$ cat src/rtl/lcd_pkg.sv
// lcd_pkg: shared types, mode encoding, colour-bar table and width helper
// for the LCD timing generator.
package lcd_pkg;

    typedef enum logic [1:0] {MODE_EXT, MODE_BARS, MODE_SOLID, MODE_CHECK} mode_e;
    typedef enum logic [1:0] {IDLE, RUN, STOPPING} state_e;

    // {r, g, b} saturation flags: white, yellow, cyan, green, magenta, red, blue, black
    localparam logic [2:0] BAR_TAB [8] = '{3'b111, 3'b110, 3'b011, 3'b010,
                                           3'b101, 3'b100, 3'b001, 3'b000};

    function automatic int w_of(input int n);
        return n > 1 ? $clog2(n) : 1;
    endfunction

endpackage

$ cat src/rtl/lcd_pattern_gen.sv
// lcd_pattern_gen: combinational test-pattern colour for a pixel position.
module lcd_pattern_gen
    import lcd_pkg::*;
#(
    parameter int H_ACTIVE = 480,
    parameter int XW = 9,
    parameter int YW = 9,
    parameter int R_W = 5,
    parameter int G_W = 6,
    parameter int B_W = 5
) (
    input  logic [XW-1:0]  x,
    input  logic [YW-1:0]  y,
    input  mode_e          mode,
    output logic [R_W-1:0] r,
    output logic [G_W-1:0] g,
    output logic [B_W-1:0] b
);

    localparam int BAR_W = H_ACTIVE / 8;

    logic [2:0] bar;
    logic [2:0] rgb;
    logic       chk;

    always_comb begin
        bar = BAR_TAB[3'(x / XW'(BAR_W))];
        // bit 4 of x/y; narrow rasters simply have it tied low
        chk = (|(x & XW'(16))) ^ (|(y & YW'(16)));
        rgb = mode == MODE_BARS  ? bar :
              mode == MODE_SOLID ? 3'b111 :
              mode == MODE_CHECK ? {3{chk}} : 3'b000;
        r = {R_W{rgb[2]}};
        g = {G_W{rgb[1]}};
        b = {B_W{rgb[0]}};
    end

endmodule

$ cat src/rtl/lcd_timing_gen.sv
// lcd_timing_gen: RGB panel timing generator; issues upstream pixel requests and
// aligns sync, DEN and colour through a PIX_LAT-deep delay line.
module lcd_timing_gen
    import lcd_pkg::*;
#(
    parameter int H_ACTIVE = 480,
    parameter int H_FP = 8,
    parameter int H_SYNC = 4,
    parameter int H_BP = 43,
    parameter int V_ACTIVE = 272,
    parameter int V_FP = 8,
    parameter int V_SYNC = 4,
    parameter int V_BP = 12,
    parameter int HS_POL = 0,
    parameter int VS_POL = 0,
    parameter int R_W = 5,
    parameter int G_W = 6,
    parameter int B_W = 5,
    parameter int PIX_LAT = 1,
    localparam int XW = w_of(H_ACTIVE),
    localparam int YW = w_of(V_ACTIVE)
) (
    input  logic           clk,
    input  logic           reset,
    input  logic           enable,
    input  logic [1:0]     mode,
    output logic           pix_req,
    output logic [XW-1:0]  pix_x,
    output logic [YW-1:0]  pix_y,
    input  logic [R_W-1:0] pix_r,
    input  logic [G_W-1:0] pix_g,
    input  logic [B_W-1:0] pix_b,
    output logic [R_W-1:0] lcd_r,
    output logic [G_W-1:0] lcd_g,
    output logic [B_W-1:0] lcd_b,
    output logic           lcd_hsync,
    output logic           lcd_vsync,
    output logic           lcd_den,
    output logic           frame_start,
    output logic           line_start
);

    localparam int H_TOTAL = H_ACTIVE + H_FP + H_SYNC + H_BP;
    localparam int V_TOTAL = V_ACTIVE + V_FP + V_SYNC + V_BP;
    localparam int HW = $clog2(H_TOTAL + 1);
    localparam int VW = $clog2(V_TOTAL + 1);
    localparam logic [HW-1:0] H_A = HW'(H_ACTIVE);
    localparam logic [HW-1:0] H_S0 = HW'(H_ACTIVE + H_FP);
    localparam logic [HW-1:0] H_S1 = HW'(H_ACTIVE + H_FP + H_SYNC);
    localparam logic [HW-1:0] H_L = HW'(H_TOTAL - 1);
    localparam logic [VW-1:0] V_A = VW'(V_ACTIVE);
    localparam logic [VW-1:0] V_S0 = VW'(V_ACTIVE + V_FP);
    localparam logic [VW-1:0] V_S1 = VW'(V_ACTIVE + V_FP + V_SYNC);
    localparam logic [VW-1:0] V_L = VW'(V_TOTAL - 1);
    localparam logic HSP = 1'(HS_POL);
    localparam logic VSP = 1'(VS_POL);

    typedef struct packed {
        logic          act;
        logic          hs;
        logic          vs;
        logic          fs;
        logic          ls;
        logic [XW-1:0] x;
        logic [YW-1:0] y;
        mode_e         mode;
    } stage_t;

    state_e         state, state_nx;
    logic [HW-1:0]  h_cnt;
    logic [VW-1:0]  v_cnt;
    mode_e          mode_q, mode_cur;
    logic           run, h_last, f_last;
    stage_t         s0, tap;
    stage_t         dly [1:PIX_LAT];
    logic [R_W-1:0] pat_r;
    logic [G_W-1:0] pat_g;
    logic [B_W-1:0] pat_b;

    always_comb begin
        run = state != IDLE;
        h_last = h_cnt == H_L;
        f_last = h_last && v_cnt == V_L;
        // RUN and STOPPING differ only in whether the frame end drops to IDLE
        state_nx = enable ? RUN : (state == IDLE || f_last) ? IDLE : STOPPING;
        mode_cur = (run && h_cnt == '0 && v_cnt == '0) ? mode_e'(mode) : mode_q;
        s0 = '0;
        s0.act = run && h_cnt < H_A && v_cnt < V_A;
        s0.hs = run && h_cnt >= H_S0 && h_cnt < H_S1;
        s0.vs = run && v_cnt >= V_S0 && v_cnt < V_S1;
        s0.fs = run && h_cnt == '0 && v_cnt == '0;
        s0.ls = run && h_cnt == '0 && v_cnt < V_A;
        s0.x = h_cnt[XW-1:0];
        s0.y = v_cnt[YW-1:0];
        s0.mode = mode_cur;
        pix_req = s0.act && mode_cur == MODE_EXT;
        pix_x = s0.x;
        pix_y = s0.y;
    end

    assign tap = dly[PIX_LAT];

    lcd_pattern_gen #(
        .H_ACTIVE(H_ACTIVE), .XW(XW), .YW(YW), .R_W(R_W), .G_W(G_W), .B_W(B_W)
    ) u_pat (
        .x(tap.x), .y(tap.y), .mode(tap.mode), .r(pat_r), .g(pat_g), .b(pat_b)
    );

    always_ff @(posedge clk or posedge reset) begin
        if (reset) begin
            state <= IDLE;
            h_cnt <= '0;
            v_cnt <= '0;
            mode_q <= MODE_EXT;
            for (int i = 1; i <= PIX_LAT; i++) dly[i] <= '0;
            lcd_r <= '0;
            lcd_g <= '0;
            lcd_b <= '0;
            lcd_hsync <= ~HSP;
            lcd_vsync <= ~VSP;
            lcd_den <= 1'b0;
            frame_start <= 1'b0;
            line_start <= 1'b0;
        end else begin
            state <= state_nx;
            h_cnt <= !run || h_last ? '0 : h_cnt + 1'b1;
            v_cnt <= !run ? '0 : !h_last ? v_cnt : v_cnt == V_L ? '0 : v_cnt + 1'b1;
            mode_q <= mode_cur;
            dly[1] <= s0;
            for (int i = 2; i <= PIX_LAT; i++) dly[i] <= dly[i-1];
            lcd_r <= tap.act ? (tap.mode == MODE_EXT ? pix_r : pat_r) : '0;
            lcd_g <= tap.act ? (tap.mode == MODE_EXT ? pix_g : pat_g) : '0;
            lcd_b <= tap.act ? (tap.mode == MODE_EXT ? pix_b : pat_b) : '0;
            lcd_hsync <= tap.hs ? HSP : ~HSP;
            lcd_vsync <= tap.vs ? VSP : ~VSP;
            lcd_den <= tap.act;
            frame_start <= tap.fs;
            line_start <= tap.ls;
        end
    end

endmodule

$ cat config.mk
export PLATFORM = asap7
export DESIGN_NAME = lcd_timing_gen
export DESIGN_NICKNAME = d
export VERILOG_FILES = /design/src/rtl/lcd_pkg.sv /design/src/rtl/lcd_pattern_gen.sv /design/src/rtl/lcd_timing_gen.sv
export SDC_FILE = /design/constraint.sdc
export NUM_CORES = 1
export LEC_CHECK = 0
export BUFFER_PORTS_ARGS = -buffer_cell BUFx3_ASAP7_75t_R
export CORE_UTILIZATION = 50
export CORNER = BC
export DETAILED_ROUTE_END_ITERATION = 10
export MAX_ROUTING_LAYER = M5
export PLACE_DENSITY_LB_ADDON = 0.08
export SLEW_MARGIN = 20
export SYNTH_ARGS = -nofsm -noshare
export SYNTH_HDL_FRONTEND = slang
export SYNTH_SLANG_ARGS = --single-unit
$ cat constraint.sdc
# times in ps, capacitances in fF
create_clock -name clk -period 323 [get_ports clk]
set_input_delay 96.9 -clock clk [delete_from_list [all_inputs] [get_ports clk]]
set_output_delay 96.9 -clock clk [all_outputs]
set_load 1 [all_outputs]
$ cat asap7_excerpts/config.mk
# Some lines of asap7/config.mk
# A value set with ?= is a default, which the design's own settings replace.
export DONT_USE_CELLS          = *x1p*_ASAP7* *xp*_ASAP7*
export DONT_USE_CELLS          += SDF* ICG*
export IO_PLACER_H             ?= M4
export IO_PLACER_V             ?= M5
export PLACE_DENSITY ?= 0.60
export MIN_ROUTING_LAYER       ?= M2
export MIN_CLK_ROUTING_LAYER   ?= M4
export MAX_ROUTING_LAYER       ?= M7
$ cat asap7_excerpts/tech.lef
# Some lines of asap7/lef/asap7_tech_1x_201209.lef
LAYER M1
  TYPE ROUTING ;
  DIRECTION VERTICAL ;
  PITCH 0.036 ;
  WIDTH 0.018 ;
END M1
LAYER M2
  TYPE ROUTING ;
  DIRECTION HORIZONTAL ;
  WIDTH 0.018 ;
  PITCH 0.045 0.036 ;
END M2
LAYER M3
  TYPE ROUTING ;
  DIRECTION VERTICAL ;
  PITCH 0.036 ;
  WIDTH 0.018 ;
END M3
LAYER M4
  TYPE ROUTING ;
  DIRECTION HORIZONTAL ;
  PITCH 0.048 ;
  WIDTH 0.024 ;
END M4
LAYER M5
  TYPE ROUTING ;
  DIRECTION VERTICAL ;
  PITCH 0.048 ;
  WIDTH 0.024 ;
END M5
LAYER M6
  TYPE ROUTING ;
  DIRECTION HORIZONTAL ;
  PITCH 0.064 ;
  WIDTH 0.032 ;
END M6
LAYER M7
  TYPE ROUTING ;
  DIRECTION VERTICAL ;
  PITCH 0.064 ;
  WIDTH 0.032 ;
  TYPE ROUTING ;
  DIRECTION VERTICAL ;
END M7
# Some lines of asap7/lef/asap7sc7p5t_28_R_1x_220121a.lef
SITE asap7sc7p5t
  CLASS CORE ;
  SIZE 0.054 BY 0.270 ;
END asap7sc7p5t
$ cat asap7_excerpts/setRC.tcl
# Some lines of asap7/setRC.tcl
# Resistance in kohm and capacitance in fF, per um of wire. Final timing uses extracted values instead.
set_layer_rc -layer M2 -resistance 4.62311E-02 -capacitance 1.84542E-01
set_layer_rc -layer M3 -resistance 3.63251E-02 -capacitance 1.53955E-01
set_layer_rc -layer M4 -resistance 2.03083E-02 -capacitance 1.89434E-01
set_layer_rc -layer M5 -resistance 1.93005E-02 -capacitance 1.71593E-01
set_layer_rc -layer M6 -resistance 1.18619E-02 -capacitance 1.76146E-01
set_layer_rc -layer M7 -resistance 1.25311E-02 -capacitance 1.47030E-01
set_wire_rc -signal -resistance 3.23151E-02 -capacitance 1.73323E-01
set_wire_rc -clock -resistance 5.13971E-02 -capacitance 1.44549E-01
$ cat asap7_excerpts/cells.lib
/* Excerpt of the cell library that the flow read, with its values unchanged. Cells: for some kinds
   of gate, the type with the most total area after synthesis (run 1). Some cells of the worst setup
   path after synthesis (run 1) are included. Delay tables are given for some arcs of that path, cut
   to the rows and columns near its slews and loads. The other tables are samples, cut to their
   first index points. Units and nominal conditions, the same in each file, are given once.
   Everything else is left out. */
/* asap7/lib/NLDM/asap7sc7p5t_INVBUF_RVT_FF_nldm_220122.lib.gz */
library (asap7sc7p5t_INVBUF_RVT_FF_nldm_211120) {
  delay_model : table_lookup;
  capacitive_load_unit (1,ff);
  leakage_power_unit : "1pW";
  time_unit : "1ps";
  voltage_unit : "1V";
  input_threshold_pct_fall : 50;
  input_threshold_pct_rise : 50;
  nom_temperature : 0;
  nom_voltage : 0.77;
  output_threshold_pct_fall : 50;
  output_threshold_pct_rise : 50;
  slew_lower_threshold_pct_fall : 10;
  slew_lower_threshold_pct_rise : 10;
  slew_upper_threshold_pct_fall : 90;
  slew_upper_threshold_pct_rise : 90;
  operating_conditions (PVT_0P77V_0C) {
    process : 1;
    temperature : 0;
    voltage : 0.77;
  }
  lu_table_template (delay_template_7x7_x1) {
    variable_1 : input_net_transition;
    variable_2 : total_output_net_capacitance;
  }
  cell (BUFx2_ASAP7_75t_R) {
    area : 0.0729;
    leakage_power () {
      value : 86.9786;
    }
    pin (Y) {
      direction : output;
      function : "A";
    }
    pin (A) {
      direction : input;
      capacitance : 0.577042;
    }
  }
  cell (INVx1_ASAP7_75t_R) {
    area : 0.04374;
    leakage_power () {
      value : 32.6162;
    }
    pin (Y) {
      direction : output;
      function : "!A";
    }
    pin (A) {
      direction : input;
      capacitance : 0.683716;
    }
  }
  cell (INVx2_ASAP7_75t_R) {
    area : 0.05832;
    pin (Y) {
      direction : output;
      function : "!A";
      timing () {
        related_pin : "A";
        timing_sense : negative_unate;
        timing_type : combinational;
        cell_fall (delay_template_7x7_x1) {
          index_1 ("20, 40");
          index_2 ("1.44, 2.88");
          values ( \
            "7.02784, 9.84565", \
            "8.81972, 12.6278" \
          );
        }
      }
    }
    pin (A) {
      direction : input;
      capacitance : 1.32045;
    }
  }
}
/* asap7/lib/NLDM/asap7sc7p5t_OA_RVT_FF_nldm_211120.lib.gz */
library (asap7sc7p5t_OA_RVT_FF_nldm_211120) {
  lu_table_template (delay_template_7x7_x1) {
    variable_1 : input_net_transition;
    variable_2 : total_output_net_capacitance;
  }
  cell (OA21x2_ASAP7_75t_R) {
    area : 0.10206;
    leakage_power () {
      value : 118.393;
    }
    pin (Y) {
      direction : output;
      function : "(A1 * B) + (A2 * B)";
      timing () {
        related_pin : "A1";
        timing_sense : positive_unate;
        timing_type : combinational;
        cell_fall (delay_template_7x7_x1) {
          index_1 ("5, 10");
          index_2 ("1.44, 2.88, 5.76");
          values ( \
            "16.9888, 19.4744, 23.5925", \
            "18.0556, 20.5361, 24.6566" \
          );
        }
      }
    }
    pin (A1) {
      direction : input;
      capacitance : 0.618357;
    }
    pin (A2) {
      direction : input;
      capacitance : 0.64849;
    }
    pin (B) {
      direction : input;
      capacitance : 0.636321;
    }
  }
}
/* asap7/lib/NLDM/asap7sc7p5t_SIMPLE_RVT_FF_nldm_211120.lib.gz */
library (asap7sc7p5t_SIMPLE_RVT_FF_nldm_250407) {
  lu_table_template (delay_template_7x7) {
    variable_1 : input_net_transition;
    variable_2 : total_output_net_capacitance;
  }
  power_lut_template (power_template_7x7) {
    variable_1 : input_transition_time;
    variable_2 : total_output_net_capacitance;
  }
  cell (AND3x1_ASAP7_75t_R) {
    area : 0.08748;
    cell_leakage_power : 64.4823;
    leakage_power () {
      value : 64.4823;
    }
    pin (Y) {
      direction : output;
      function : "(A * B * C)";
      timing () {
        related_pin : "C";
        timing_sense : positive_unate;
        timing_type : combinational;
        cell_fall (delay_template_7x7) {
          index_1 ("10, 20, 40");
          index_2 ("0.72, 1.44");
          values ( \
            "13.1027, 15.0537", \
            "15.9746, 17.9579", \
            "20.0091, 22.0642" \
          );
        }
      }
      internal_power () {
        related_pin : "C";
        rise_power (power_template_7x7) {
          index_1 ("5, 10, 20");
          index_2 ("0.72, 1.44, 2.88");
          values ( \
            "0.362125, 0.371959, 0.383826", \
            "0.351447, 0.361175, 0.373079", \
            "0.34154, 0.347904, 0.358508" \
          );
        }
      }
    }
    pin (A) {
      direction : input;
      capacitance : 0.653322;
    }
    pin (B) {
      direction : input;
      capacitance : 0.612447;
    }
    pin (C) {
      direction : input;
      capacitance : 0.645417;
    }
  }
  cell (OR5x1_ASAP7_75t_R) {
    area : 0.11664;
    pin (Y) {
      direction : output;
      function : "(A) + (B) + (C) + (D) + (E)";
      timing () {
        related_pin : "D";
        timing_sense : positive_unate;
        timing_type : combinational;
        cell_fall (delay_template_7x7) {
          index_1 ("10, 20, 40");
          index_2 ("1.44, 2.88, 5.76");
          values ( \
            "35.1254, 40.2692, 48.7728", \
            "36.7786, 41.9195, 50.4247", \
            "39.5975, 44.7668, 53.2798" \
          );
        }
      }
    }
    pin (A) {
      direction : input;
      capacitance : 0.56734;
    }
    pin (B) {
      direction : input;
      capacitance : 0.522478;
    }
    pin (C) {
      direction : input;
      capacitance : 0.520474;
    }
    pin (D) {
      direction : input;
      capacitance : 0.52088;
    }
    pin (E) {
      direction : input;
      capacitance : 0.561649;
    }
  }
}
/* asap7/lib/NLDM/asap7sc7p5t_SEQ_RVT_FF_nldm_220123.lib */
library (asap7sc7p5t_SEQ_RVT_FF_nldm_220123) {
  lu_table_template (delay_template_7x7) {
    variable_1 : input_net_transition;
    variable_2 : total_output_net_capacitance;
  }
  power_lut_template (passive_power_template_7x1) {
    variable_1 : input_transition_time;
  }
  cell (DFFASRHQNx1_ASAP7_75t_R) {
    area : 0.37908;
    leakage_power () {
      value : 190.671;
    }
    pin (QN) {
      direction : output;
      function : "IQN";
      timing () {
        related_pin : "CLK";
        timing_sense : non_unate;
        timing_type : rising_edge;
        cell_rise (delay_template_7x7) {
          index_1 ("5, 10");
          index_2 ("2.88, 5.76");
          values ( \
            "46.3054, 55.9834", \
            "47.8334, 57.5094" \
          );
        }
      }
    }
    pin (CLK) {
      direction : input;
      capacitance : 0.503152;
      internal_power () {
        when : "(!D * !RESETN * !SETN * !QN)";
        rise_power (passive_power_template_7x1) {
          index_1 ("5, 10");
          values ( \
            "0.3345, 0.32966" \
          );
        }
      }
    }
    pin (D) {
      direction : input;
      capacitance : 0.623429;
    }
    pin (RESETN) {
      direction : input;
      capacitance : 0.802909;
    }
    pin (SETN) {
      direction : input;
      capacitance : 1.16446;
    }
    ff (IQN,IQNN) {
      clear : "!SETN";
      clocked_on : "CLK";
      next_state : "!D";
      preset : "!RESETN";
    }
  }
}
# Word-level counts from Yosys, hierarchy flattened
# Memories as Yosys holds them, arrays and structs flattened.
# Cells that the tools add are included.
# Widths: inputs -> output; s select.
[totals] reg_bits=63 mem_bits_ro=24 n_memories=1
[memory_table] name="(no name shown)" depth=8 width=3 rd=1 rd_ports_with_merged_regs=0 wr=0 line="lcd_pattern_gen.sv:27" source="bar = BAR_TAB[3'(x / XW'(BAR_W))];"
[op_classes] reduce_logical=20 n_lt_le_gt_ge=7 bitwise_logic=2 n_addsub=2 n_eq_ne=6 div_mod_pow=1 muxes=20
[ops] cell="$mux 9" count=3
[ops] cell="$lt 10x9->1 const B" count=2
[ops] cell="$mux 5" count=4
[ops] cell="$lt 9x9->1 const B" count=2
[ops] cell="$mux 3" count=5
[ops] cell="$mux 6" count=2
[ops] cell="$logic_and 1x1->1" count=11
[ops] cell="$add 10x1->10 const B" count=1
[ops] cell="$eq 10x10->1 const B" count=1
[ops] cell="$ge 10x9->1 const B" count=1
[ops] cell="$logic_not 10->1" count=1
[ops] cell="$mux 10" count=1
[ops] cell="$add 9x1->9 const B" count=1
[ops] cell="$div 9x6->9 const B" count=1
[ops] cell="$eq 9x9->1 const B" count=1
[ops] cell="$ge 9x9->1 const B" count=1
[ops] cell="$logic_not 9->1" count=1
[ops] cell="$logic_not 2->1" count=3
[ops] cell="$mux 2" count=3
[ops] cell="$eq 2x2->1 const B" count=2
[ops] cell="$ge 4x4->1 const B" count=1
[ops] cell="$not 3->4" count=1
[ops] cell="$eq 2x1->1 const B" count=1
[ops] cell="$logic_or 1x1->1" count=2
[ops] cell="other kinds (5)" count=6

# Depth between registers and ports, before layout
# Gate-level depths: netlist (run 1).
[logic_depth] depth_word=8 depth_mapped=6 depth_no_buf=5

# By module
# From an unflattened synthesis (run 1), not the netlist that was laid out.
[hier_totals] cells_unflattened=348 hier_area_um2=49.018
[modules_own_cells] module="lcd_timing_gen" seq_area_each_um2=25.398 area_per_inst_um2=45.504 cells_each=310 n_inst=1
[modules_own_cells] module="lcd_pattern_gen" seq_area_each_um2=0.000 area_per_inst_um2=3.514 cells_each=38 n_inst=1

# Worst setup path before layout (run 1)
# Ideal clock, no wire load.
[synth_timing] path_kind="register -> output" from="register h_cnt[4]" to="output pix_req" arrival_time_ps=175.8 path_stages_with_launch=6 slack_ps=50.3 path_cell_list="DFFASRHQNx1 -> INVx2 -> OR4x1 -> OR5x1 -> AND3x1 -> OA21x2"
[synth_via] elab_chain_len=6 word_cells_on_any_way=9
[synth_rtl] item="start: declaration" line="lcd_timing_gen.sv:70" source="logic [HW-1:0] h_cnt;"
[synth_rtl] item="start signal: assignment" line="lcd_timing_gen.sv:126" source="h_cnt <= !run || h_last ? '0 : h_cnt + 1'b1;"
[synth_rtl] item="parallel branches: the longest is 5 deep, another holds $lt 10x9->1"
[synth_rtl] item="$logic_and 1x1->1 *" line="lcd_timing_gen.sv:96" source="pix_req = s0.act && mode_cur == MODE_EXT;"
[synth_rtl] item="end: declaration" line="lcd_timing_gen.sv:27" source="output logic pix_req,"
# Mark *: on every way between the ends.

# Final worst setup path (run 1)
[layout_timing] from="register state[0]" to="output pix_req"
[layout_via] elab_chain_len=6 word_cells_on_any_way=8
[layout_rtl] item="start: declaration" line="lcd_timing_gen.sv:69" source="state_e state, state_nx;"
[layout_rtl] item="start signal: assignment" line="lcd_timing_gen.sv:125" source="state <= state_nx;"
[layout_rtl] item="$reduce_bool 2->1 *" line="lcd_timing_gen.sv:81" source="run = state != IDLE;"
[layout_rtl] item="$logic_and 1x1->1 (2 in a row)" line="lcd_timing_gen.sv:86" source="mode_cur = (run && h_cnt == '0 && v_cnt == '0) ? mode_e'(mode) : mode_q;"
[layout_rtl] item="$mux 2" line="lcd_timing_gen.sv:86"
[layout_rtl] item="$logic_not 2->1" line="lcd_timing_gen.sv:96"
[layout_rtl] item="$logic_and 1x1->1 *" line="lcd_timing_gen.sv:96"
# Mark *: on every way between the ends. The rest lies on a longest branch, timed or not.

# The excerpt's cells in the synthesized netlist (run 1)
[synth_cells_by_type] lib_cell="DFFASRHQNx1" count=57 total_area_um2=21.608
[synth_cells_by_type] lib_cell="AND3x1" count=32 total_area_um2=2.799
[synth_cells_by_type] lib_cell="OA21x2" count=23 total_area_um2=2.347
[synth_cells_by_type] lib_cell="INVx1" count=49 total_area_um2=2.143
[synth_cells_by_type] lib_cell="BUFx2" count=26 total_area_um2=1.895
[synth_cells_by_type] lib_cell="OR5x1" count=3 total_area_um2=0.350
[synth_cells_by_type] lib_cell="INVx2" count=1 total_area_um2=0.058
[synth_cells_by_type] lib_cell="other types (25)" count=93 total_area_um2=9.725
[synth_cells_by_type] lib_cell="all cells" count=284 total_area_um2=40.926

# Worst setup path after synthesis (run 1), arc by arc
# Ideal clock, no wire load.
[synth_launch] path_kind="register -> output" launch_clock_arrival_ps=0.0
[synth_path_arcs] lib_cell="DFFASRHQNx1" arc="CLK to QN" edges="rise to rise" input_slew_ps=0.0 fanout=6 load_fF=4.88 cell_delay_ps=51.5
[synth_path_arcs] lib_cell="INVx2" arc="A to Y" edges="rise to fall" input_slew_ps=38.9 fanout=3 load_fF=1.81 cell_delay_ps=9.7
[synth_path_arcs] lib_cell="OR4x1" arc="C to Y" edges="fall to fall" input_slew_ps=12.2 fanout=3 load_fF=3.24 cell_delay_ps=34.9
[synth_path_arcs] lib_cell="OR5x1" arc="D to Y" edges="fall to fall" input_slew_ps=22.4 fanout=5 load_fF=4.09 cell_delay_ps=45.8
[synth_path_arcs] lib_cell="AND3x1" arc="C to Y" edges="fall to fall" input_slew_ps=28.4 fanout=1 load_fF=0.62 cell_delay_ps=17.4
[synth_path_arcs] lib_cell="OA21x2" arc="A1 to Y" edges="fall to fall" input_slew_ps=6.3 fanout=1 load_fF=1.00 cell_delay_ps=16.5
[synth_capture] arrival_time_ps=175.8 required_ps=226.1 slack_ps=50.3

==> key figures, run 1 <==
Logic synthesis
  – Xor/xnor share of the synthesized area: 0.0239
  – Dominant cell type by area after synthesis: DFFASRHQNx1
  – #FFs+latches synth: 57
  – Ys Warns: 1
  – Synth Area per Inst: between 0.1 and 0.15 um2
  – Synth top area share: 0.528
  – Post-Syn Instances: between 200 and 300
  – Seq/Total Area, Yosys: 0.528
  – Simple-Gate Fraction of Synth Area: 0.215
  – Adder-cell share of the synthesized area: 0.00962
  – Cell with the most instances after synthesis: DFFASRHQNx1
  – Main area contributors after synthesis: DFFASRHQNx1 (53%), AND3x1 (6.8%), OA21x2 (5.7%), INVx1 (5.2%), BUFx2 (4.6%)
  – Ys async rst share: 1.00
  – Complex-gate fraction of the synthesized area: 0.116
  – Predominant post-synthesis flop cell: DFFASRHQNx1
  – Cell Area, Synth: between 40 and 50 um2
  – Largest family of logic cells by synthesized area: simple AND/OR/NAND/NOR gates
  – Most frequent cells after synthesis: DFFASRHQNx1 (57), INVx1 (49), AND3x1 (32)
  – Post-synthesis cell type count: 32

Clocking
  – H-tree levels: 3
  – CTS tree: built
  – Clock-pin transition on the worst setup and hold timing paths: 21 ps
  – Root Buffer: BUFx2
  – Max Root-Sink Buffers: 2
  – Total CTS buffers: 9
  – Worst-Skew Late Latency: between 40 and 50 ps
  – Sink Count: 57

Worst setup path
  – Reg2Reg Depth: 6
  – Crit Path Max Fanout: 3
  – Reg2reg end: pix_y[3]
  – CP arrival: between 200 and 250 ps
  – CP Data Required Time: roughly 230 ps
  – Crit start category: flip-flop
  – Worst reg2reg setup slack: between 80 and 90 ps
  – Critical path type: flip-flop to output pin
  – R2R Path Start: h_cnt[4]
  – CP endpoint kind: output pin
  – Critical path origin: state[0]
  – Crit path to: pix_req

Worst hold path
  – Hold/Removal Path Class: flip-flop to flip-flop
  – Hold wc startpoint: dly[23]

Routing
  – 1st-iter DRT viols: 113
  – Drt wl/cell: ~1.5 um
  – Via count: approximately 2800
  – Vias per cell: 5.96
  – DR WL M3: 359 um
  – DRT Wirelength: 724 um
  – DR pass1 iterations: 3
  – Number of remaining DRC errors: 0
  – M4 WL post-DR: 54 um
  – ANT nets after route: 0
  – M2 Wirelength: roughly 270 um

Floorplan
  – Die Height: approximately 11 um
  – I/O Pins: 61
  – FP Rows: 33
  – Chip width: between 10 and 15 um
  – Initial core utilization: 0.509
  – Die area: 122 um2
  – Placeable Area: between 80 and 90 um2

Finish
  – Area growth, synth to finish: 26.6%
  – Reg area: 21.6 um2
  – Final Net Count: roughly 420
  – Util after Layout: 0.645
  – FILL cells: between 400 and 500
  – Share of cells above drive strength 1: 0.354
  – Ant diodes: 0
  – Area of the multi-input gates: 14.9 um2

Run
  – Maxcap violations: 0

STA
  – Fin crit share: 0.992
  – Max Fclk: between 3 and 4 GHz
  – Setup violators final: 0
  – Slew Limit Fails: 0
  – Hold slack: 26.0 ps
  – TNS Setup: 0 ps
  – Final Hold Violating Endpoints: 0
  – Tmin final: approximately 320 ps
  – Slew @ Worst Pin: ~140 ps
  – Setup Skew: roughly 4.5 ps
  – Slew margin rel.: 0.551
  – RSZ-0062 raised after global routing: true

Place
  – Number of port buffers: 60
  – Placer Congestion: between 0.5 and 0.6
  – Post-DP HPWL: roughly 550 um

Global routing
  – First-pass GRT wire length: 1190 um
  – Total GRT Usage: 0.0981
  – GR Overflow Total: 0
  – Vias in the first global route: roughly 2600
  – Pin count of the biggest net entering global routing: 25

Power and ir drop
  – Power, Total: approximately 860 uW
  – Worst-case vdd ir drop: around 4.2 mV
  – Power per cell area: 16600 nW/um2
  – Leak: approximately 26 nW

Outcome
  – Status: finished clean
[layer usage]
metal / GRT usage / share of wire / up-vias
M1: - / - / 1099
M6: - / 0 / 0
M4: 0.0227 / 0.075 / 41
M7: - / 0 / -
M3: 0.153 / 0.50 / 157
M2: 0.163 / 0.38 / 1524
M5: 0.0317 / 0.051 / 0
[final cells by class]
type                    instances  area share
tie cells                      57      0.0481
clock inverters                 1     0.00141
repair buffers                 79       0.134
clock buffers                  15      0.0309
multi-input cells             148       0.288
flip-flops and latches         57       0.417
inverters                      50      0.0428
well taps                      66      0.0371
[metrics by stage]
stage | cell area, um2 | worst slack [ps] | cells
floorplan | 43.4 | 50.3 | 340
global placement | 49.4 | 36.3 | 448
detailed placement | 49.4 | 33.9 | 448
CTS | 51.2 | 0.351 | 466
global route | 51.8 | -3.56 | 473
finish | 51.8 | 2.57 | 473
[power by group]
| part | switching [mW] | internal, mW | leakage [nW] |
|---|---|---|---|
| clock network | 0.0945 | 0.111 | 1.24 |
| logic | 0.149 | 0.188 | 18.8 |
| registers | 0.0289 | 0.288 | 6.20 |
| total | 0.272 | 0.587 | 26.3 |
[cells in the final DEF (no fill, tap or decap)]
master | synthesis | final
OAI22x1 | 1 | 1
AND3x2 | 1 | 1
AND3x1 | 32 | 32
AND5x1 | 2 | 2
OA22x2 | 1 | 1
OA211x2 | 3 | 3
DFFASRHQNx1 | 57 | 57
OR3x1 | 11 | 11
BUFx3 | 1 | 78
AO21x1 | 8 | 8
XNOR2x1 | 1 | 1
INVx3 | 0 | 1
OAI21x1 | 5 | 5
AOI21x1 | 3 | 3
BUFx6f | 1 | 1
OR4x1 | 8 | 8
BUFx8 | 0 | 5
BUFx2 | 26 | 10
MAJx2 | 3 | 3
XOR2x2 | 2 | 2
OR5x1 | 3 | 3
AND4x1 | 7 | 7
XNOR2x2 | 3 | 3
NOR3x1 | 2 | 2
AND2x2 | 6 | 6
INVx1 | 49 | 48
AO221x1 | 1 | 1
NAND2x1 | 15 | 15
INVx2 | 1 | 2
OR2x2 | 4 | 4
NOR2x1 | 2 | 2
OA21x2 | 23 | 23
AND2x4 | 1 | 1
TIEHIx1 | 1 | 57
[worst min path at each step]
stage                           end  slack [ps]  cells after the start
after floorplan           lcd_hsync          26                      0
after global placement    lcd_hsync          26                      0
after detailed placement  lcd_vsync          26                      0
after CTS                 lcd_vsync          26                      0
after global routing      lcd_hsync          27                      0
final                     lcd_hsync          26                      0
[worst max-delay path, cell delays in order (launching register included)]
cell and delay, ps:
DFFASRHQNx1 46, AND2x2 18, OR4x1 31, OR5x1 38, AND3x1 16, OA21x2 16
BUFx3 12
[registers in the layout (all words and copies together), names as in the netlist, 2 cells and up]
register	count
dly	13
h_cnt	10
pix_y	9
lcd_g	6
lcd_b	5
lcd_r	5
mode_q	2
state	2
[cells by family (layout without fill, tap and decap cells)]
family | count (synthesis) | count (layout)
adder cells (fa/ha/maj) | 3 | 3
XOR/XNOR | 6 | 6
other | 1 | 57
flip-flops | 57 | 57
AO/OA/AOI/OAI | 45 | 45
buffers and inverters | 78 | 145
AND/OR/NAND/NOR | 94 | 94
[what timing repair did]
item | CTS | global route
hold buffers | 0 | 0
pin swaps | 2 | 2
setup buffers | 2 | 7
setup endpoints to repair | 1 | 1
endpoints found under the hold margin | 0 | 0
resized for setup | 1 | 0
(Power assumes the default switching activity.)
==> run 2, diff against run 1 <==
- CELL_PAD_IN_SITES_DETAIL_PLACEMENT: not set -> 2
- CELL_PAD_IN_SITES_GLOBAL_PLACEMENT: not set -> 2
- CORE_UTILIZATION: 50 -> 37
==> key figures, run 2 (synthesis gave the netlist of run 1 again) <==
Worst setup path
  – Crit Path Max Fanout: 3 (unchanged)
  – Worst reg2reg setup slack: 80 ps (-6 ps)
  – CP arrival: 222 ps (-2 ps)
  – Crit start category: flip-flop
  – Critical path type: flip-flop to output pin
  – CP endpoint kind: output pin
  – Slowest stage delay, CP: 45 ps (-2 ps)
  – Reg2Reg Depth: 6 (unchanged)
  – CP max stage cell: DFFASRHQNx1
  – CP Data Required Time: 226 ps (about the same)
  – Critical Path, Cell by Cell: AND2x2 > OR4x1 > OR5x1 > AND3x1 > OA21x2 > BUFx3

Outcome
  – Status: finished clean

Worst hold path
  – Hold Path Stages: 0 (unchanged)
  – Hold/Removal Path Class: flip-flop to flip-flop

Floorplan
  – Chip width: 12.5 um (+13%)
  – FP Rows: 38 (+15%)
  – Placeable Area: 107 um2 (+34%)
  – Initial core utilization: 0.381 (-0.129)
  – Die Height: 12.5 um (+13%)
  – I/O Pins: 61 (unchanged)
  – Die area: 157 um2 (+28%)

STA
  – Tmin final: 318 ps (-2.01 ps)
  – Final Hold Violating Endpoints: 0 (unchanged)
  – Slew Limit Fails: 0 (unchanged)
  – Setup violators final: 0 (unchanged)
  – Fin crit share: 0.986 (-0.00622)
  – Max Fclk: 3.14 GHz (+0.63%)
  – RSZ-0062 raised after global routing: true
  – Setup Skew: 3.74 ps (-0.715 ps)
  – Slew margin rel.: 0.602 (+0.0507)
  – Slew @ Worst Pin: 127 ps (-16.2 ps)

Global routing
  – Vias in the first global route: 2865 (+10%)
  – First-pass GRT wire length: 1380 um (+16%)
  – GR Overflow Total: 0 (unchanged)
  – Pin count of the biggest net entering global routing: 39 (+56%)
  – Total GRT Usage: 0.0929 (-0.00523)

Routing
  – DR pass1 iterations: 2 (-1)
  – 1st-iter DRT viols: 55 (-51%)
  – Number of remaining DRC errors: 0 (unchanged)
  – Drt wl/cell: 1.77 um (+16%)
  – Via count: 2875 (+1.9%)
  – DRT Wirelength: 866 um (+20%)
  – ANT nets after route: 0 (unchanged)
  – Vias per cell: 5.89 (-1.2%)

Finish
  – Share of cells above drive strength 1: 0.362 (+0.00784)
  – Area growth, synth to finish: 28.2%
  – Largest reg by FF count: dly
  – Most common cell after layout, fill and taps aside: BUFx3
  – Final Net Count: 428 (+1.2%)
  – Final Non-Filler Cells: 488 (+3.2%)
  – Commonest cells after routing, fill and taps aside: BUFx3 (83), DFFASRHQNx1 (57), TIEHIx1 (57), INVx1 (48), AND3x1 (32)
  – Ant diodes: 0 (unchanged)
  – Largest register FFs: 13 (unchanged)
  – Util after Layout: 0.488 (-0.157)

Place
  – Post-DP HPWL: 664 um (+21%)
  – DP Cell Count: 462 (+3.1%)
  – Placer Congestion: 0.565 (-5.1%)
  – Number of port buffers: 60 (unchanged)

Clocking
  – Worst-Skew Late Latency: 45 ps (about the same)
  – Sink Count: 57 (unchanged)
  – CTS Hold Bufs: 0 (unchanged)
  – CTS tree: built
  – H-tree levels: 3 (unchanged)
  – Max Root-Sink Buffers: 2 (unchanged)
  – Clock-pin transition on the worst setup and hold timing paths: 20 ps (about the same)
  – Root Buffer: BUFx2
  – Total CTS buffers: 9 (unchanged)

Run
  – Maxcap violations: 0 (unchanged)

Power and ir drop
  – Power per cell area: 16500 nW/um2 (-0.32%)
  – Worst-case vdd ir drop: 4.94 mV (+17%)
  – Leak: 26.7 nW (+1.8%)
run 2: cell types whose count changed in the layout (fill, tap and decap cells not counted), sizes merged:
cell and delta:
BUF +5
run 2: final cells by class:
| type | instances | area, um2 |
|---|---|---|
| tie | 57 | 2.49 |
| fill | 727 | 55.0 |
| clock buffer | 15 | 1.52 |
| tap | 76 | 2.22 |
| timing repair buffer | 84 | 7.41 |
| clock inverter | 1 | 0.0729 |
| multi-input combinational | 148 | 14.9 |
| sequential | 57 | 21.6 |
| inverter | 50 | 2.22 |
run 2: timing repair:
action	4_1_cts	5_1_grt
resized for setup	0	1
endpoints found under the setup margin	1	1
setup buffers	5	5
pin swaps	2	3
run 2: path summary, 6_finish.rpt:
check	start	endpoint
max	state[0]	pix_req
min	dly[23]	lcd_hsync
max reg2reg	h_cnt[4]	pix_y[3]
min reg2reg	dly[23]	lcd_hsync
max in group asynchronous	reset	dly[19]
min in group asynchronous	reset	lcd_r[2]
run 2: metrics by stage:
step                hold WS, ps  instance area, um2  TNS (ps)  worst slack, ps  power (mW)
CTS                        24.6                52.0         0            0.981       0.872
global placement           25.9                50.0         0             35.2       0.659
floorplan                  25.5                43.4         0             50.3       0.561
detailed placement         26.1                50.0         0             31.2       0.664
global route               24.9                52.5     -5.44            -5.44       0.902
finish                     24.5                52.5         0             4.58       0.867
run 2: routing by layer:
| metal | track usage | vias up | wire length [um] |
|---|---|---|---|
| M4 | 0.0195 | 41 | 59 |
| M3 | 0.147 | 122 | 433 |
| M5 | 0.0361 | 0 | 44 |
| M6 | - | 0 | 0 |
| M2 | 0.147 | 1602 | 328 |
| M1 | - | 1110 | - |
| M7 | - | - | 0 |
run 2: critical path, delay by kind of cell, from the launching register on:
kind	cells	cell delay, ps
buffers and inverters	1	13
AOI/OAI and AO/OA	1	16
DFF	1	45
and+or+nand+nor	4	103
run 2: where the power goes:
part           switching [mW]  internal (mW)  total [mW]  leakage (nW)
Sequential             0.0272          0.288       0.315          6.20
Combinational           0.156          0.194       0.350          19.4
Clock                  0.0970          0.105       0.202          1.18
==> run 3, diff against run 2 <==
- ABC_CLOCK_PERIOD_IN_PS: not set -> 323
- CORE_MARGIN: not set -> 1.5
==> key figures, run 3 (synthesis gave the netlist of run 1 again) <==
Routing
  – M2 Wirelength: 357 um (+8.8%)
  – Number of remaining DRC errors: 0 (unchanged)
  – DRT Wirelength: 882 um (+1.8%)
  – ANT nets after route: 0 (unchanged)
  – 1st-iter DRT viols: 69 (+25%)
  – DR pass1 iterations: 2 (unchanged)
  – Via count: 2850 (-0.87%)
  – M4 WL post-DR: 46 um (-22%)
  – DR WL M3: 431 um (-0.46%)
  – Drt wl/cell: 1.83 um (+2.9%)
  – Vias per cell: 5.90 (+0.16%)

Global routing
  – GR Overflow Total: 0 (unchanged)
  – Vias in the first global route: 2892 (+0.94%)
  – Total GRT Usage: 0.0821 (-0.0108)
  – Pin count of the biggest net entering global routing: 58 (+49%)
  – First-pass GRT wire length: 1450 um (+4.9%)

Clocking
  – Total CTS buffers: 9 (unchanged)
  – H-tree levels: 3 (unchanged)
  – CTS tree: built
  – Worst-Skew Late Latency: 45 ps (about the same)
  – Max Root-Sink Buffers: 2 (unchanged)
  – CTS Hold Bufs: 0 (unchanged)
  – Sink Count: 57 (unchanged)
  – Root Buffer: BUFx2
  – Clock-pin transition on the worst setup and hold timing paths: 23 ps (+3 ps)

Finish
  – Commonest cells after routing, fill and taps aside: BUFx3 (78), DFFASRHQNx1 (57), TIEHIx1 (57), INVx1 (49), AND3x1 (32)
  – Most common cell after layout, fill and taps aside: BUFx3
  – Ant diodes: 0 (unchanged)
  – Area growth, synth to finish: 27.1%
  – FILL cells: 711 (-2.2%)
  – Largest register FFs: 13 (unchanged)
  – Largest reg by FF count: dly
  – Final Cell Area: 52.0 um2 (-0.86%)
  – Final Net Count: 423 (-1.2%)
  – Share of cells above drive strength 1: 0.351 (-0.0103)

Place
  – Number of port buffers: 60 (unchanged)
  – Post-DP HPWL: 670 um (+0.84%)
  – Placed cell area: 49.7 um2 (-0.52%)
  – Dpl ws: 31.4 ps (+0.205 ps)
  – Placer Congestion: 0.533 (-5.6%)

STA
  – Post-route setup slack: 1.92 ps (-2.65 ps)
  – Max Fclk: 3.11 GHz (-0.83%)
  – Slew @ Worst Pin: 104 ps (-23.3 ps)
  – Setup Skew: 3.95 ps (+0.212 ps)
  – RSZ-0062 raised after global routing: true
  – Setup violators final: 0 (unchanged)
  – Slew Limit Fails: 0 (unchanged)
  – Final Hold Violating Endpoints: 0 (unchanged)
  – Fin crit share: 0.994 (+0.00821)
  – Slew margin rel.: 0.675 (+0.0729)
  – Tmin final: 321 ps (+2.65 ps)

Floorplan
  – Die area: 183 um2 (+17%)
  – I/O Pins: 61 (unchanged)
  – Placeable Area: 107 um2 (unchanged)
  – Chip width: 13.5 um (+8.0%)
  – FP Rows: 38 (unchanged)
  – Die Height: 13.5 um (+8.0%)
  – Initial core utilization: 0.381 (unchanged)

Worst setup path
  – Worst reg2reg setup slack: 82 ps (+2 ps)
  – Reg2Reg Depth: 6 (unchanged)
  – CP arrival: 224 ps (+3 ps)
  – Reg2reg end: pix_y[3]
  – R2R Path Start: h_cnt[4]
  – Crit Path Max Fanout: 4 (+1)
  – Crit start category: flip-flop
  – CP Data Required Time: 226 ps (about the same)
  – CP endpoint kind: output pin
  – Critical path type: flip-flop to output pin

Power and ir drop
  – Power per cell area: 16600 nW/um2 (+0.47%)
  – Leak: 26.0 nW (-2.6%)
  – Worst-case vdd ir drop: 5.56 mV (+13%)
  – Power, Total: 864 uW (-0.40%)

Worst hold path
  – Min-Delay Endpoint: lcd_hsync
  – Hold Path Stages: 0 (unchanged)
  – Hold/Removal Path Class: flip-flop to flip-flop
  – Hold wc startpoint: dly[23]

Run
  – Maxcap violations: 0 (unchanged)

Outcome
  – Status: finished clean
## run 3: cell types whose count changed in the layout (fill, tap and decap cells not counted)
cell,before,now
INVx2,2,1
INVx1,48,49
BUFx3,83,78
## run 3: repair_timing
| item | in CTS | in global routing |
|---|---|---|
| resized for setup | 0 | 0 |
| endpoints found under the setup margin | 1 | 1 |
| setup buffers | 8 | 0 |
| pin swaps | 2 | 2 |
## run 3: area by class of cell
class                      instances  area (um2)  share of cell area
tie                               57        2.49              0.0479
tap                               76        2.22              0.0426
clock inverter                     1      0.0729             0.00140
timing repair buffer              79        6.97               0.134
multi-input combinational        148        14.9               0.287
clock buffer                      15        1.52              0.0291
sequential                        57        21.6               0.415
inverter                          50        2.20              0.0423
## run 3: worst max-delay path, stage by stage, from the launching register on
cell and delay [ps]:
DFFASRHQNx1 52, INVx1 9, OR4x1 34, OR5x1 39, AND3x1 15, OA21x2 16
BUFx3 13
## run 3: through the flow
step	util	hold WS, ps	TNS [ps]	cells
4_1_cts	0.484	24.5	0	483
3_3_place_gp	0.463	25.7	0	459
6_report	0.484	24.4	0	483
3_5_place_dp	0.463	25.8	0	459
2_1_floorplan	-	25.5	0	340
5_1_grt	0.484	25.3	-6.79	483
## run 3: power by group
part	internal, mW	switching [mW]	total (mW)
clock	0.105	0.0964	0.202
combinational	0.191	0.157	0.348
sequential	0.288	0.0266	0.314
## run 3: worst max-delay path by stage
stage	from	to	slack, ps	depth (start not counted)
2_1_floorplan	h_cnt[4]	pix_req	50	5
3_3_place_gp	h_cnt[2]	pix_req	35	6
3_5_place_dp	h_cnt[2]	pix_req	31	6
4_1_cts	h_cnt[2]	pix_req	1	6
5_1_grt	h_cnt[9]	pix_req	-7	6
6_report	h_cnt[9]	pix_req	2	6
## run 3: routing by layer
| metal | share of wire | global-route usage |
|---|---|---|
| M5 | 0.053 | 0.0285 |
| M6 | 0 | - |
| M7 | 0 | - |
| M4 | 0.052 | 0.0173 |
| M2 | 0.40 | 0.135 |
| M3 | 0.49 | 0.128 |
